<file path="src/rtl/sm3_msg_expnd.sv">
// SM3 message expansion: loads one 16-word block, then streams the 64 round operand
// sets (W_j, W'_j, rotated T_j) through a 16-word sliding window.
module sm3_msg_expnd #(
  parameter int WORD_DW   = 32,
  parameter int BLK_WORDS = 16,
  parameter int RND_NUM   = 64
) (
  input  logic               clk,
  input  logic               rst,
  input  logic               clr_i,
  input  logic               msg_valid_i,
  input  logic [WORD_DW-1:0] msg_word_i,
  output logic               msg_ready_o,
  output logic               wj_valid_o,
  input  logic               wj_ready_i,
  output logic [WORD_DW-1:0] wj_o,
  output logic [WORD_DW-1:0] wjj_o,
  output logic [WORD_DW-1:0] tj_o,
  output logic               round_sm_16_o,
  output logic [5:0]         round_o,
  output logic               blk_done_o
);

  typedef enum logic {ST_LOAD, ST_RUN} state_t;

  localparam logic [WORD_DW-1:0] T_LO      = 32'h79CC4519;
  localparam logic [WORD_DW-1:0] T_HI      = 32'h7A879D8A;
  localparam logic [3:0]         LAST_WORD = 4'(BLK_WORDS - 1);
  localparam logic [5:0]         LAST_RND  = 6'(RND_NUM - 1);

  state_t             state;
  logic [3:0]         word_cnt;
  logic [5:0]         round;
  logic [WORD_DW-1:0] w [BLK_WORDS];
  logic [WORD_DW-1:0] w_new;
  logic               run;
  logic               last_rnd;

  function automatic logic [WORD_DW-1:0] rol_var(input logic [WORD_DW-1:0] x,
                                                 input logic [4:0] n);
    logic [2*WORD_DW-1:0] tmp;
    tmp = {x, x} << n;
    return tmp[2*WORD_DW-1:WORD_DW];
  endfunction

  function automatic logic [WORD_DW-1:0] p1(input logic [WORD_DW-1:0] x);
    return x ^ {x[16:0], x[31:17]} ^ {x[8:0], x[31:9]};
  endfunction

  assign run      = (state == ST_RUN);
  assign last_rnd = (round == LAST_RND);

  // Next window word: W_(j+16) from W_j, W_(j+3), W_(j+7), W_(j+10), W_(j+13)
  assign w_new = p1(w[0] ^ w[7] ^ {w[13][16:0], w[13][31:17]})
               ^ {w[3][24:0], w[3][31:25]} ^ w[10];

  assign msg_ready_o   = ~run;
  assign wj_valid_o    = run;
  assign wj_o          = w[0];
  assign wjj_o         = w[0] ^ w[4];
  assign round_o       = round;
  assign round_sm_16_o = run & (round[5:4] == 2'b00);
  assign blk_done_o    = run & last_rnd & wj_ready_i;
  assign tj_o          = !run                  ? '0 :
                         (round[5:4] == 2'b00) ? rol_var(T_LO, round[4:0]) :
                                                 rol_var(T_HI, round[4:0]);

  always_ff @(posedge clk or posedge rst) begin
    if (rst) begin
      state    <= ST_LOAD;
      word_cnt <= '0;
      round    <= '0;
      for (int k = 0; k < BLK_WORDS; k++) w[k] <= '0;
    end else if (clr_i) begin
      state    <= ST_LOAD;
      word_cnt <= '0;
      round    <= '0;
      for (int k = 0; k < BLK_WORDS; k++) w[k] <= '0;
    end else begin
      case (state)
        ST_LOAD: begin
          if (msg_valid_i) begin
            for (int k = 0; k < BLK_WORDS - 1; k++) w[k] <= w[k+1];
            w[BLK_WORDS-1] <= msg_word_i;
            word_cnt       <= word_cnt + 4'd1;
            if (word_cnt == LAST_WORD) begin
              state <= ST_RUN;
              round <= '0;
            end
          end
        end
        ST_RUN: begin
          if (wj_ready_i) begin
            for (int k = 0; k < BLK_WORDS - 1; k++) w[k] <= w[k+1];
            w[BLK_WORDS-1] <= w_new;
            // Window is left stale after the last round; the next load overwrites it
            if (last_rnd) begin
              state    <= ST_LOAD;
              round    <= '0;
              word_cnt <= '0;
            end else begin
              round <= round + 6'd1;
            end
          end
        end
        default: state <= ST_LOAD;
      endcase
    end
  end

endmodule
</file>
<file path="config.mk">
export PLATFORM = asap7
export DESIGN_NAME = sm3_msg_expnd
export DESIGN_NICKNAME = d
export VERILOG_FILES = /design/src/rtl/sm3_msg_expnd.sv
export SDC_FILE = /design/constraint.sdc
export NUM_CORES = 1
export LEC_CHECK = 0
export BUFFER_PORTS_ARGS = -buffer_cell BUFx3_ASAP7_75t_R
export CORE_MARGIN = 2
export CORE_UTILIZATION = 63
export CORNER = WC
export CTS_BUF_LIST = BUFx4_ASAP7_75t_R BUFx8_ASAP7_75t_R
export CTS_CLUSTER_SIZE = 24
export DETAILED_ROUTE_END_ITERATION = 16
export PLACE_DENSITY = 0.83
export SLEW_MARGIN = 30
export SYNTH_ARGS = -nofsm -noshare
export SYNTH_HDL_FRONTEND = slang
export SYNTH_SLANG_ARGS = --single-unit
</file>
<file path="constraint.sdc">
# times in ps, capacitances in fF
create_clock -name clk -period 3410 [get_ports clk]
set_input_delay 341 -clock clk [delete_from_list [all_inputs] [get_ports clk]]
set_output_delay 341 -clock clk [all_outputs]
set_load 1 [all_outputs]
</file>
Word level (Yosys, flattened, before mapping)
Cells that the tools add are included.
- flip-flop bits (word level): 523
- bits in latches: 0
- bits in writable memories: 0
- ROM bits: 0
- bits of input ports: 37
- output and inout bits: 106
- word-level logic and storage cells: 67
- memories kept: 0
- add/sub/neg operators: 2
- $mul: 0
- divide/modulo/power cells: 0
- magnitude comparators: 0
- eq/ne operators: 6
- shift operators: 2
- mux-type cells: 23
- bitwise gates (word level): 11
- reductions and logical operators: 4
- operators by type and width (operator ; number):
    2-to-1 mux 512 bit ; 3
    case mux 512 bit (2 select lines) ; 1
    XOR 32 bit ; 7
    << shifter 63 x 5 -> 64 bit (first input constant) ; 2
    2-to-1 mux 32 bit ; 2
    2-to-1 mux 6 bit ; 5
    2-to-1 mux 4 bit ; 4
    case mux 6 bit (2 select lines) ; 1
    != test 3 bit (second input constant) ; 3
    case mux 4 bit (2 select lines) ; 1
    adder 6 x 1 -> 6 bit (second input constant) ; 1
    == test 6 bit (second input constant) ; 1
    AND reduction 3 bit ; 2
    2-to-1 mux 1 bit ; 5
    adder 4 x 1 -> 4 bit (second input constant) ; 1
    == test 4 bit (second input constant) ; 1
    AND 1 bit ; 3
    != test 3 x 2 -> 1 bit (second input constant) ; 1
    logical NOT 2 bit ; 1
    case mux 1 bit (2 select lines) ; 1
    AND reduction 2 bit ; 1
    inverter 1 bit ; 1

Logic depth before layout (Yosys ltp)
Gate-level depths: netlist (run 1).
- depth after elaboration: 9
- depth in mapped cells: 8
- depth with buffers taken out: 5

Worst setup path after synthesis (run 1)
No wires, ideal clock.
- path kind: input port to output port
- start: input wj_ready_i
- end: output blk_done_o
- arrival: 404.3 ps
- slack: 2664.7 ps
- stages on the path: 3
- path through: INVx1 -> OR3x1 -> INVx1
- cells in the longest elaborated chain, start to end: 1
- ends and longest elaborated chain (element ; line ; RTL):
    start: declaration ; 15 ; input logic wj_ready_i,
    AND 1 bit ; 63 ; assign blk_done_o = run & last_rnd & wj_ready_i;
    end: declaration ; 21 ; output logic blk_done_o
No other way between the ends.

Worst setup path after layout (run 1)
- start: register round[2] (netlist: round_o[2])
- end: output tj_o[1]
- cells in the longest elaborated chain, start to end: 3
- ends and longest elaborated chain (element ; line ; RTL):
    start: declaration ; 33 ; logic [5:0] round;
    start signal: assignment ; 102 ; round <= round + 6'd1;
    << shifter 63 x 5 -> 64 bit ; 42 ; tmp = {x, x} << n;
    2-to-1 mux 32 bit (*) ; 65 ; (round[5:4] == 2'b00) ? rol_var(T_LO, round[4:0]) :
    2-to-1 mux 32 bit (*) ; 64 ; assign tj_o = !run ? '0 :
    end: declaration ; 18 ; output logic [WORD_DW-1:0] tj_o,
Mark *: on every way between the ends. The rest lies on a longest branch, timed or not.

==> Implementation_results.wiki, run 1 <==
{| class="wikitable"
! Metric !! Value
|-
| Clock latency on the worst-skew pair || 132 ps
|-
| Worst-Margin Slew || 228 ps
|-
| Global-route wire length before repair || 13300 um
|-
| Clock period minus final worst setup slack || 1177 ps
|-
| Setup Buffers After CTS || 0
|-
| Core outline area || 625 um^2
|-
| Maximum clock frequency || 850 MHz
|-
| Detail Placement HPWL || 5960 um
|-
| M2 Routed Length || 2750 um
|-
| Largest driver fanout on the critical path || 34
|-
| Post-synthesis sequential element count || 523
|-
| Category of the worst setup path capture point || output port
|-
| Setup Total Neg Slack || 0 ps
|-
| Gate Count Post-Synth || 2494
|-
| Hold Vio Cnt, Final || 0
|-
| Power density over the cells || 542 nW/um^2
|-
| Proportion of power drawn by flip-flops and latches || 35.5%
|-
| Average cell area after synthesis || 0.161 um^2
|-
| Number of vias after detailed routing || 27200
|-
| Buffer levels on the longest clock path || 3
|-
| Type of the most critical hold path || reg -> reg
|-
| CTS tree || done
|-
| Routability Congestion || 0.604
|-
| Clock Skews || 11.7 ps
|-
| Max Cap Violations || 0
|-
| Via count of the first global-routing pass || 23100
|-
| Logic gate share of total power || 16.8%
|-
| Remaining antenna violation count || 0
|-
| Fraction of power consumed by the clock network || 47.8%
|-
| Die Span X || 29.2 um
|-
| CP required || 3069 ps
|-
| Overflow left after global routing || 0
|-
| Total of buffers placed on input and output ports || 142
|-
| Count of instances resized after the clock tree is built || 0
|-
| Internal || 167 uW
|-
| DR vias/cell || 8.24
|-
| Sequence of cells on the critical path || BUFx2, INVx1, BUFx2, NAND2x1, NAND2x1, AO221x1, OA211x2, BUFx3
|-
| Cell area after synthesis || 402 um^2
|-
| Count of distinct cell types in the synthesized netlist || 36
|-
| Die Footprint || 855 um^2
|-
| Max-slew headroom || 28.9%
|-
| Starting density of the core || 64.2%
|-
| Slowest cell on the critical path || DFFASRHQNx1_ASAP7_75t_R
|-
| Detailed-route DRC error count || 0
|-
| Post-Route WL || 8780 um
|-
| Static leakage || 5380 nW
|-
| Max-slew violation count || 0
|-
| Synthesis Warnings || 1
|-
| H-tree levels || 2
|-
| Clock slew seen by the registers of the worst setup and hold paths || 21 ps
|-
| Number of inserted diodes || 0
|-
| Maximum cell stage delay along the critical path || 171 ps
|-
| Hold buffers post-CTS || 0
|-
| Average wire per cell in the routed design || 2.66 um
|-
| Switching power of the nets || 74.6 uW
|-
| Sequential fraction of the synthesis area || 49.4%
|-
| Count of clock tree sinks || 523
|-
| Final worst-path cycle share || 34.5%
|-
| Site row count || 92
|-
| Net Sw Frac || 30.2%
|-
| Area Overhead vs Synth || 13.5%
|-
| Amount of wire on M3 after detailed routing || 4600 um
|-
| Largest net degree at the start of global routing || 115
|-
| Worst setup path category || reg -> out
|-
| Worst setup SP type || register
|-
| Number of nets in the layout || 3066
|-
| Setup repair after global routing missed its margin || no
|-
| Arrival time of the worst setup path || 836 ps
|-
| Synth async-reset ratio || 100%
|-
| Result of the run || completed
|-
| Dominant synthesized flop cell || DFFASRHQNx1_ASAP7_75t_R
|-
| Initial detailed-routing violation count || 1165
|-
| Hold slack final || 79.7 ps
|-
| CTS root buf || BUFx8_ASAP7_75t_R
|-
| Final setup vio count || 0
|-
| Top library cells by usage in the layout, fill and taps aside || 523 x DFFASRHQNx1_ASAP7_75t_R, 523 x TIEHIx1_ASAP7_75t_R, 510 x OR3x1_ASAP7_75t_R
|-
| Sum of M4 wire segment lengths after detailed routing || 1210 um
|-
| Height of the die || 29.2 um
|-
| Overall global routing resource usage || 11.7%
|-
| Count of boundary I/O pins || 143
|-
| CTS buffer count || 61
|-
| First-pass iteration count of the detailed router || 5
|-
| Layout cell share with drive strength beyond 1 || 22.8%
|-
| Worst IR drop on VDD || 0.000308 V
|}
==> per-layer routing <==
metal / part of all wire, % / global-route usage, %
M3: 52 / 24.3
M5: 2.4 / 2.06
M7: 0.068 / 0.0779
M6: 0 / 0
M2: 31 / 28.0
M4: 14 / 2.96
==> per-stage QoR <==
stage / setup WS (ps) / util (%) / cell area, um^2 / instances / power (mW)
2_1_floorplan: 498 / - / 424 / 3016 / 0.124
3_3_place_gp: 2240 / 68.3 / 427 / 3147 / 0.126
3_5_place_dp: 2235 / 68.9 / 430 / 3161 / 0.128
4_1_cts: 2246 / 71.5 / 447 / 3268 / 0.244
5_1_grt: 2210 / 72.9 / 456 / 3304 / 0.254
6_report: 2233 / 72.9 / 456 / 3304 / 0.247
==> sequential cells by signal (all words and copies together), names as in the netlist <==
name,count
round_o,6
w,480
wj_o,32
wj_valid_o,1
word_cnt,4
==> power by group through the flow <==
stage               clock network, mW  logic [mW]  registers [mW]
floorplan                           0      0.0347          0.0890
global placement                    0      0.0368          0.0894
detailed placement                  0      0.0381          0.0895
CTS                             0.118      0.0382          0.0876
global route                    0.123      0.0429          0.0878
finish                          0.118      0.0414          0.0877
==> worst paths after layout <==
| kind | start | end | slack [ps] | depth (start not counted) |
|---|---|---|---|---|
| worst max-delay path | round_o[2] | tj_o[1] | 2233 | 8 |
| max in group asynchronous | rst | w[231] | 2685 | 9 |
| min in group asynchronous | rst | w[415] | 242 | 2 |
| worst max register to register | wj_valid_o | w[160] | 2494 | 11 |
| worst min-delay path | w[132] | w[132] | 80 | 1 |
| worst min register to register | w[132] | w[132] | 80 | 1 |
==> critical path, delay by kind of cell (launching register included) <==
| family | cells | cell delay, ps |
|---|---|---|
| AO/OA/AOI/OAI | 2 | 101 |
| buffers and inverters | 4 | 304 |
| flip-flops | 1 | 171 |
| AND/OR/NAND/NOR | 2 | 110 |
==> layout make-up <==
cell class | instances | area, um^2
Inverter | 81 | 3.65
Tap cell | 231 | 6.74
Multi-Input combinational cell | 1614 | 179
Clock inverter | 10 | 0.671
Fill cell | 2629 | 169
Sequential cell | 523 | 198
Clock buffer | 97 | 15.6
Timing Repair Buffer | 225 | 28.9
Tie cell | 523 | 22.9
==> synth_stat cells (all sizes together), types with 10 or more instances <==
master,instances,area (um^2)
NAND2,26,2.27
INV,81,3.56
AND2,25,2.19
BUF,275,20.4
OA21,56,5.72
NOR2,15,1.31
AO221,40,5.83
AND3,52,4.55
OR2,10,0.875
DFFASRHQN,523,198
XOR2,68,10.9
AO21,59,5.18
OAI21,498,58.1
AOI21,15,1.75
OA211,37,4.32
OR3,510,44.6
AO32,10,1.17
XNOR2,160,25.7
==> kinds of logic after synthesis <==
family / Yosys count / synth area share (%)
AOI/OAI and AO/OA: 736 / 21.3
and+or+nand+nor: 650 / 14.2
xor gates and xnor gates: 228 / 9.11
DFF: 523 / 49.4
buffers and inverters: 356 / 5.98
other: 1 / 0.0109
(Power assumes the default switching activity.)
==> run 2: changes to the inputs <==
==> constraint.sdc (replaced) <==
# times in ps, capacitances in fF
create_clock -name clk -period 1205 [get_ports clk]
set_input_delay 120.5 -clock clk [delete_from_list [all_inputs] [get_ports clk]]
set_output_delay 120.5 -clock clk [all_outputs]
set_load 1 [all_outputs]
==> Implementation_results.wiki, run 2 (same netlist as run 1, synthesis figures left out) <==
{| class="wikitable"
! Metric !! Value
|-
| Result of the run || completed (unchanged)
|-
| DR vias/cell || 8.19 (was 8.24)
|-
| CTS buffer count || 60 (was 61)
|-
| Post-DP Area || 432 um^2 (was 430 um^2)
|-
| Final worst-path cycle share || 72.5%
|-
| Largest driver fanout on the critical path || 17 (was 34)
|-
| Number of vias after detailed routing || 27000 (was 27200)
|-
| Post-Route WL || 8660 um (was 8780 um)
|-
| Height of the die || 29.2 um (unchanged)
|-
| Detailed-route DRC error count || 0 (unchanged)
|-
| Count of clock tree sinks || 523 (unchanged)
|-
| R2R setup slack || 417 ps (was 2494 ps)
|-
| Overall global routing resource usage || 11.7% (about the same)
|-
| Maximum clock frequency || 1150 MHz
|-
| Remaining antenna violation count || 0 (unchanged)
|-
| Number of filler instances in the final layout || 2692 (was 2629)
|-
| Worst setup path startpoint || round_o[0] (was round_o[2])
|-
| Static leakage || 5320 nW (was 5380 nW)
|-
| Number of nets in the layout || 3069 (was 3066)
|-
| Core outline area || 625 um^2 (unchanged)
|-
| Die Span X || 29.2 um (unchanged)
|-
| Detail Placement HPWL || 5980 um (was 5960 um)
|-
| CTS root buf || BUFx8_ASAP7_75t_R (unchanged)
|-
| Flip-flop count of the largest register after layout || 480 (unchanged)
|-
| Worst setup SP type || register (unchanged)
|-
| Count of instances resized after the clock tree is built || 0 (unchanged)
|-
| Clock period minus final worst setup slack || 873 ps
|-
| H-tree levels || 2 (unchanged)
|-
| Worst-Margin Slew || 259 ps (was 228 ps)
|-
| Largest net degree at the start of global routing || 121 (was 115)
|-
| Hold buffers post-CTS || 0 (unchanged)
|-
| Worst IR drop on VDD || 0.000879 V (was 0.000308 V)
|-
| Register containing the most flip-flops in the final layout || w (unchanged)
|-
| Setup repair after global routing missed its margin || no (unchanged)
|-
| Worst R2R Start || wj_valid_o (unchanged)
|-
| Routability Congestion || 0.601 (was 0.604)
|-
| Overall Power || 667 uW (was 247 uW)
|-
| Area Overhead vs Synth || 13.1% (was 13.5%)
|-
| Average wire per cell in the routed design || 2.63 um (was 2.66 um)
|-
| Hold Vio Cnt, Final || 0 (unchanged)
|-
| Setup Total Neg Slack || 0 ps (unchanged)
|-
| Final setup vio count || 0 (unchanged)
|-
| Via count of the first global-routing pass || 23400 (was 23100)
|-
| Overflow left after global routing || 0 (unchanged)
|-
| Type of the most critical hold path || in -> async (was reg -> reg)
|-
| Category of the worst setup path capture point || output port (unchanged)
|-
| Arrival time of the worst setup path || 753 ps (was 836 ps)
|-
| Layout Cells excl Fill || 3297 (was 3304)
|-
| Number of inserted diodes || 0 (unchanged)
|-
| Max Cap Violations || 0 (unchanged)
|-
| First-pass iteration count of the detailed router || 4 (was 5)
|-
| Clock slew seen by the registers of the worst setup and hold paths || 22 ps (was 21 ps)
|-
| Site row count || 92 (unchanged)
|-
| Power density over the cells || 1470 nW/um^2 (was 542 nW/um^2)
|-
| Max-slew headroom || 19.1% (was 28.9%)
|-
| Worst reg2reg endpoint || w[327] (was w[160])
|-
| Design area || 454 um^2 (was 456 um^2)
|-
| CP required || 1085 ps (was 3069 ps)
|-
| Depth of the most critical reg-to-reg path || 10 (was 11)
|-
| Die Footprint || 855 um^2 (unchanged)
|-
| Layout cell share with drive strength beyond 1 || 22.6% (was 22.8%)
|-
| Total of buffers placed on input and output ports || 142 (unchanged)
|-
| Count of boundary I/O pins || 143 (unchanged)
|-
| Global-route wire length before repair || 13300 um (about the same)
|-
| Buffer levels on the longest clock path || 3 (unchanged)
|-
| CTS tree || done (unchanged)
|-
| Initial detailed-routing violation count || 1143 (was 1165)
|-
| Setup Buffers After CTS || 0 (unchanged)
|-
| Starting density of the core || 64.2% (unchanged)
|-
| Max-slew violation count || 0 (unchanged)
|-
| Top library cells by usage in the layout, fill and taps aside || 523 x DFFASRHQNx1_ASAP7_75t_R, 523 x TIEHIx1_ASAP7_75t_R, 510 x OR3x1_ASAP7_75t_R (unchanged)
|-
| Clock Skews || 11.4 ps (was 11.7 ps)
|-
| Worst setup path category || reg -> out (unchanged)
|-
| Clock latency on the worst-skew pair || 131 ps (was 132 ps)
|-
| Cells after DPL || 3174 (was 3161)
|}
[run 2: per-layer routing]
metal / share of wire, % / wire [um] / track usage, % / vias to the layer above
M1: - / - / - / 9197
M2: 32 / 2790 / 28.4 / 15200
M3: 52 / 4520 / 24.2 / 2372
M4: 13 / 1110 / 2.17 / 220
M5: 2.9 / 251 / 2.49 / 0
M6: 0 / 0 / 0 / 0
M7: 0 / 0 / 0 / -
[run 2: how the worst max path moves through the flow]
stage                 end  slack, ps  cells after the start
2_1_floorplan  round_o[0]        244                      1
3_3_place_gp      tj_o[5]        444                      7
3_5_place_dp       w[327]        462                     10
4_1_cts           tj_o[5]        336                     10
5_1_grt           tj_o[5]        317                     10
6_report          tj_o[5]        332                     10
[run 2: area by class of cell]
type	instances	area, um^2	share of cell area (%)
tie cells	523	22.9	5.04
flip-flops and latches	523	198	43.7
multi-input cells	1614	179	39.5
clock inverters	2	0.175	0.0385
well taps	231	6.74	1.48
inverters	81	3.76	0.828
repair buffers	229	28.5	6.29
clock buffers	94	14.4	3.17
[run 2: per-stage QoR]
step | worst slack, ps | hold slack, ps | utilization, %
6_report | 332 | 10.3 | 72.6
5_1_grt | 317 | 0.978 | 72.6
4_1_cts | 336 | 13.5 | 71.4
3_5_place_dp | 462 | 80.5 | 69.1
3_3_place_gp | 444 | 79.6 | 68.4
2_1_floorplan | 244 | 77.7 | -
[run 2: critical path, cell delays in order (launching register included)]
cell	delay, ps
DFFASRHQNx1_ASAP7_75t_R	121
BUFx3_ASAP7_75t_R	58
BUFx3_ASAP7_75t_R	45
BUFx2_ASAP7_75t_R	65
BUFx10_ASAP7_75t_R	60
OR2x2_ASAP7_75t_R	54
AND3x1_ASAP7_75t_R	34
OA21x2_ASAP7_75t_R	38
OR4x1_ASAP7_75t_R	57
OA211x2_ASAP7_75t_R	56
BUFx3_ASAP7_75t_R	31
[run 2: where the power goes]
group / internal, mW / switching (mW)
Clock: 0.177 / 0.133
Sequential: 0.237 / 0.00752
Combinational: 0.0424 / 0.0644
Total: 0.457 / 0.205
==> run 3: changes to the inputs <==
--- a/config.mk
+++ b/config.mk
@@ -5,14 +5,15 @@
 export SDC_FILE = /design/constraint.sdc
 export NUM_CORES = 1
 export LEC_CHECK = 0
+export ABC_AREA = 1
 export BUFFER_PORTS_ARGS = -buffer_cell BUFx3_ASAP7_75t_R
 export CORE_MARGIN = 2
-export CORE_UTILIZATION = 63
+export CORE_UTILIZATION = 64
 export CORNER = WC
 export CTS_BUF_LIST = BUFx4_ASAP7_75t_R BUFx8_ASAP7_75t_R
 export CTS_CLUSTER_SIZE = 24
 export DETAILED_ROUTE_END_ITERATION = 16
-export PLACE_DENSITY = 0.83
+export PLACE_DENSITY = 0.84
 export SLEW_MARGIN = 30
 export SYNTH_ARGS = -nofsm -noshare
 export SYNTH_HDL_FRONTEND = slang
==> constraint.sdc (replaced) <==
# times in ps, capacitances in fF
create_clock -name clk -period 906 [get_ports clk]
set_input_delay 90.6 -clock clk [delete_from_list [all_inputs] [get_ports clk]]
set_output_delay 90.6 -clock clk [all_outputs]
set_load 1 [all_outputs]
==> Implementation_results.wiki, run 3 <==
{| class="wikitable"
! Metric !! Value
|-
| Result of the run || completed (unchanged)
|-
| Proportion of power drawn by flip-flops and latches || 35.5% (was 36.9%)
|-
| Count of instances resized after the clock tree is built || 0 (unchanged)
|-
| Synth top area cells || DFFASRHQNx1_ASAP7_75t_R 44%, AND3x1_ASAP7_75t_R 10%, AO21x1_ASAP7_75t_R 9.7% (was DFFASRHQNx1_ASAP7_75t_R 49%, OAI21x1_ASAP7_75t_R 14%, OR3x1_ASAP7_75t_R 11%)
|-
| Clock slew seen by the registers of the worst setup and hold paths || 22 ps (about the same)
|-
| Layout cell share with drive strength beyond 1 || 14.7% (was 22.6%)
|-
| Total of buffers placed on input and output ports || 142 (unchanged)
|-
| Detailed-route DRC error count || 0 (unchanged)
|-
| Worst setup path category || reg -> reg (was reg -> out)
|-
| Register containing the most flip-flops in the final layout || w (unchanged)
|-
| Via count of the first global-routing pass || 27000 (was 23400)
|-
| Global-route wire length before repair || 14900 um (was 13300 um)
|-
| Average wire per cell in the routed design || 2.32 um (was 2.63 um)
|-
| Worst setup SP type || register (unchanged)
|-
| Worst-Margin Slew || 231 ps (was 259 ps)
|-
| Arrival time of the worst setup path || 883 ps (was 753 ps)
|-
| Starting density of the core || 64.7% (was 64.2%)
|-
| Layout Cells excl Fill || 4212 (was 3297)
|-
| Worst R2R Start || wj_valid_o (unchanged)
|-
| H-tree levels || 3 (was 2)
|-
| Number of vias after detailed routing || 31600 (was 27000)
|-
| Final setup vio count || 0 (unchanged)
|-
| Largest net degree at the start of global routing || 185 (was 121)
|-
| Worst path most repeated cell || BUFx2_ASAP7_75t_R (was BUFx3_ASAP7_75t_R)
|-
| Hold buffers post-CTS || 15 (was 0)
|-
| Type of the most critical hold path || in -> reg (was in -> async)
|-
| Setup repair after global routing missed its margin || no (unchanged)
|-
| Die Span X || 30.7 um (was 29.2 um)
|-
| Detail Placement HPWL || 7010 um (was 5980 um)
|-
| Worst hold path endpoint || w[26]
|-
| Post-synthesis sequential element count || 523 (unchanged)
|-
| Maximum clock frequency || 1310 MHz
|-
| Remaining antenna violation count || 0 (unchanged)
|-
| Synth async-reset ratio || 100% (unchanged)
|-
| Final worst-path cycle share || 84.2%
|-
| Category of the worst setup path capture point || register (was output port)
|-
| Net Sw Frac || 32.0% (was 30.8%)
|-
| CTS tree || done (unchanged)
|-
| Buffers and inverters on the worst path || 4 (was 5)
|-
| Overflow left after global routing || 0 (unchanged)
|-
| Synthesis Warnings || 1 (unchanged)
|-
| Leading cell type by number of instances after synthesis || INVx1_ASAP7_75t_R (was DFFASRHQNx1_ASAP7_75t_R)
|-
| Core outline area || 703 um^2 (was 625 um^2)
|-
| Switching power of the nets || 299 uW (was 205 uW)
|-
| CP required || 1026 ps (was 1085 ps)
|-
| Static leakage || 5630 nW (was 5320 nW)
|-
| Site row count || 98 (was 92)
|-
| Setup Buffers After CTS || 0 (unchanged)
|-
| Cells after DPL || 4055 (was 3174)
|-
| Launch point of the worst hold path || msg_word_i[26]
|-
| Average cell area after synthesis || 0.136 um^2 (was 0.161 um^2)
|-
| Depth of the most critical reg-to-reg path || 8 (was 10)
|-
| WP depth || 8 (was 10)
|-
| Worst IR drop on VDD || 0.00130 V (was 0.000879 V)
|-
| Area Overhead vs Synth || 10.2% (was 13.1%)
|-
| Cell area after synthesis || 455 um^2 (was 402 um^2)
|-
| Largest driver fanout on the critical path || 101 (was 17)
|-
| Height of the die || 30.7 um (was 29.2 um)
|-
| Worst hold path depth || 3
|-
| Logic gate share of total power || 15.8% (was 16.6%)
|-
| Max-slew headroom || 27.9% (was 19.1%)
|-
| Maximum cell stage delay along the critical path || 133 ps (was 121 ps)
|-
| Flip-flop count of the largest register after layout || 480 (unchanged)
|-
| Top library cells by usage in the layout, fill and taps aside || 575 x INVx1_ASAP7_75t_R, 523 x DFFASRHQNx1_ASAP7_75t_R, 523 x TIEHIx1_ASAP7_75t_R (was 523 x DFFASRHQNx1_ASAP7_75t_R, 523 x TIEHIx1_ASAP7_75t_R, 510 x OR3x1_ASAP7_75t_R)
|-
| Worst reg2reg endpoint || w[451] (was w[327])
|-
| Initial detailed-routing violation count || 1080 (was 1143)
|-
| Dominant synthesized flop cell || DFFASRHQNx1_ASAP7_75t_R (unchanged)
|-
| Count of boundary I/O pins || 143 (unchanged)
|-
| DR vias/cell || 7.50 (was 8.19)
|-
| Sequential fraction of the synthesis area || 43.6% (was 49.4%)
|-
| Max-slew violation count || 0 (unchanged)
|-
| Internal || 631 uW (was 457 uW)
|-
| Leading cell type in the layout, fill and taps excluded || INVx1_ASAP7_75t_R
|-
| Sequence of cells on the critical path || BUFx2, NAND2x1, AND3x2, CKINVDCx20, BUFx24, BUFx2, AND3x1, AO21x1 (was BUFx3, BUFx3, BUFx2, BUFx10, OR2x2, AND3x1, OA21x2, OR4x1, OA211x2, BUFx3)
|-
| Fraction of power consumed by the clock network || 48.7% (was 46.5%)
|-
| First-pass iteration count of the detailed router || 4 (unchanged)
|-
| Setup Total Neg Slack || 0 ps (unchanged)
|-
| Sum of M4 wire segment lengths after detailed routing || 1440 um (was 1110 um)
|-
| Max Cap Violations || 0 (unchanged)
|-
| Gate Count Post-Synth || 3341 (was 2494)
|-
| Commonest cells in the synthesized netlist || 581 x INVx1_ASAP7_75t_R, 523 x DFFASRHQNx1_ASAP7_75t_R, 521 x AND3x1_ASAP7_75t_R (was 523 x DFFASRHQNx1_ASAP7_75t_R, 510 x OR3x1_ASAP7_75t_R, 498 x OAI21x1_ASAP7_75t_R)
|-
| Number of inserted diodes || 0 (unchanged)
|-
| Routability Congestion || 0.589 (was 0.601)
|-
| Leading area contributor after synthesis || DFFASRHQNx1_ASAP7_75t_R (unchanged)
|-
| Clock Skews || 11.4 ps (about the same)
|-
| Overall global routing resource usage || 12.2% (was 11.7%)
|-
| R2R setup slack || 143 ps (was 417 ps)
|-
| Die Footprint || 940 um^2 (was 855 um^2)
|-
| Buffer levels on the longest clock path || 3 (unchanged)
|-
| Post-Route WL || 9760 um (was 8660 um)
|-
| Proportion of netlist area held by the largest area contributor || 43.6% (was 49.4%)
|-
| Count of clock tree sinks || 523 (unchanged)
|-
| Amount of wire on M3 after detailed routing || 5050 um (was 4520 um)
|-
| Count of distinct cell types in the synthesized netlist || 35 (was 36)
|-
| M2 Routed Length || 3090 um (was 2790 um)
|-
| Hold slack final || 6.11 ps (was 10.3 ps)
|-
| Power density over the cells || 1870 nW/um^2 (was 1470 nW/um^2)
|-
| Hold Vio Cnt, Final || 0 (unchanged)
|-
| Kind of cell adding the most delay to the critical path || buffers and inverters (unchanged)
|-
| Slowest cell on the critical path || AND3x2_ASAP7_75t_R (was DFFASRHQNx1_ASAP7_75t_R)
|-
| CTS buffer count || 66 (was 60)
|-
| Clock latency on the worst-skew pair || 133 ps (was 131 ps)
|-
| CTS root buf || BUFx8_ASAP7_75t_R (unchanged)
|-
| Clock period minus final worst setup slack || 763 ps
|-
| Number of nets in the layout || 3955 (was 3069)
|}
run 3: cell count changes in the layout (fill, tap and decap cells not counted), sizes merged, moves of 40 or more:
cell / delta
INV: +525
AO21: +447
NAND2: +114
AND3: +470
XOR2: +85
OAI21: -318
AOI21: +226
NOR2: +114
XNOR2: -131
AO221: -40
OR3: -501
OA21: -45
run 3: metrics by stage:
step | setup WS [ps] | cell area (um^2) | util [%] | power, mW
final | 143 | 501 | 71.3 | 0.936
after global routing | 119 | 501 | 71.3 | 0.962
after CTS | 141 | 494 | 70.3 | 0.927
after detailed placement | 244 | 476 | 67.7 | 0.477
after global placement | 255 | 474 | 67.5 | 0.474
after floorplan | 190 | 478 | - | 0.470
run 3: worst max path at each step:
stage	start	to	slack [ps]
floorplan	rst	round_o[0]	190
global placement	wj_valid_o	w[72]	255
detailed placement	wj_valid_o	w[472]	244
CTS	round_o[0]	tj_o[7]	141
global route	round_o[0]	tj_o[3]	119
finish	wj_valid_o	w[451]	143
run 3: per-layer routing:
layer	part of all wire (%)	vias up	track usage, %
M7	0	-	0
M6	0	0	0
M5	1.8	0	1.68
M4	15	207	3.06
M3	52	2579	25.6
M2	32	17400	29.2
M1	-	11400	-
run 3: cells by family (layout without fill, tap and decap cells):
logic type	after synthesis	after routing	synth area share [%]
AOI/OAI and AO/OA	943	943	21.0
and+or+nand+nor	860	860	17.2
buffers and inverters	832	935	11.8
DFF	523	523	43.6
xor gates and xnor gates	182	182	6.42
other	1	523	0.00962
run 3: power groups by stage:
stage               clock (mW)  combinational, mW  sequential, mW
floorplan                    0              0.132           0.338
global placement             0              0.135           0.339
detailed placement           0              0.138           0.339
CTS                      0.455              0.139           0.332
global route             0.475              0.155           0.332
finish                   0.456              0.148           0.332
run 3: final cells by class:
class	count	area (um^2)
fill	3343	202
clock buffer	97	15.4
sequential	523	198
tie	523	22.9
clock inverter	19	1.41
tap	246	7.17
multi-input combinational	1985	203
inverter	590	26.8
timing repair buffer	229	26.3
run 3: tightest hold or removal path: cells and delay by family:
| kind | cells | cell delay [ps] |
|---|---|---|
| AOI/OAI and AO/OA | 2 | 44 |
| buffers and inverters | 1 | 22 |
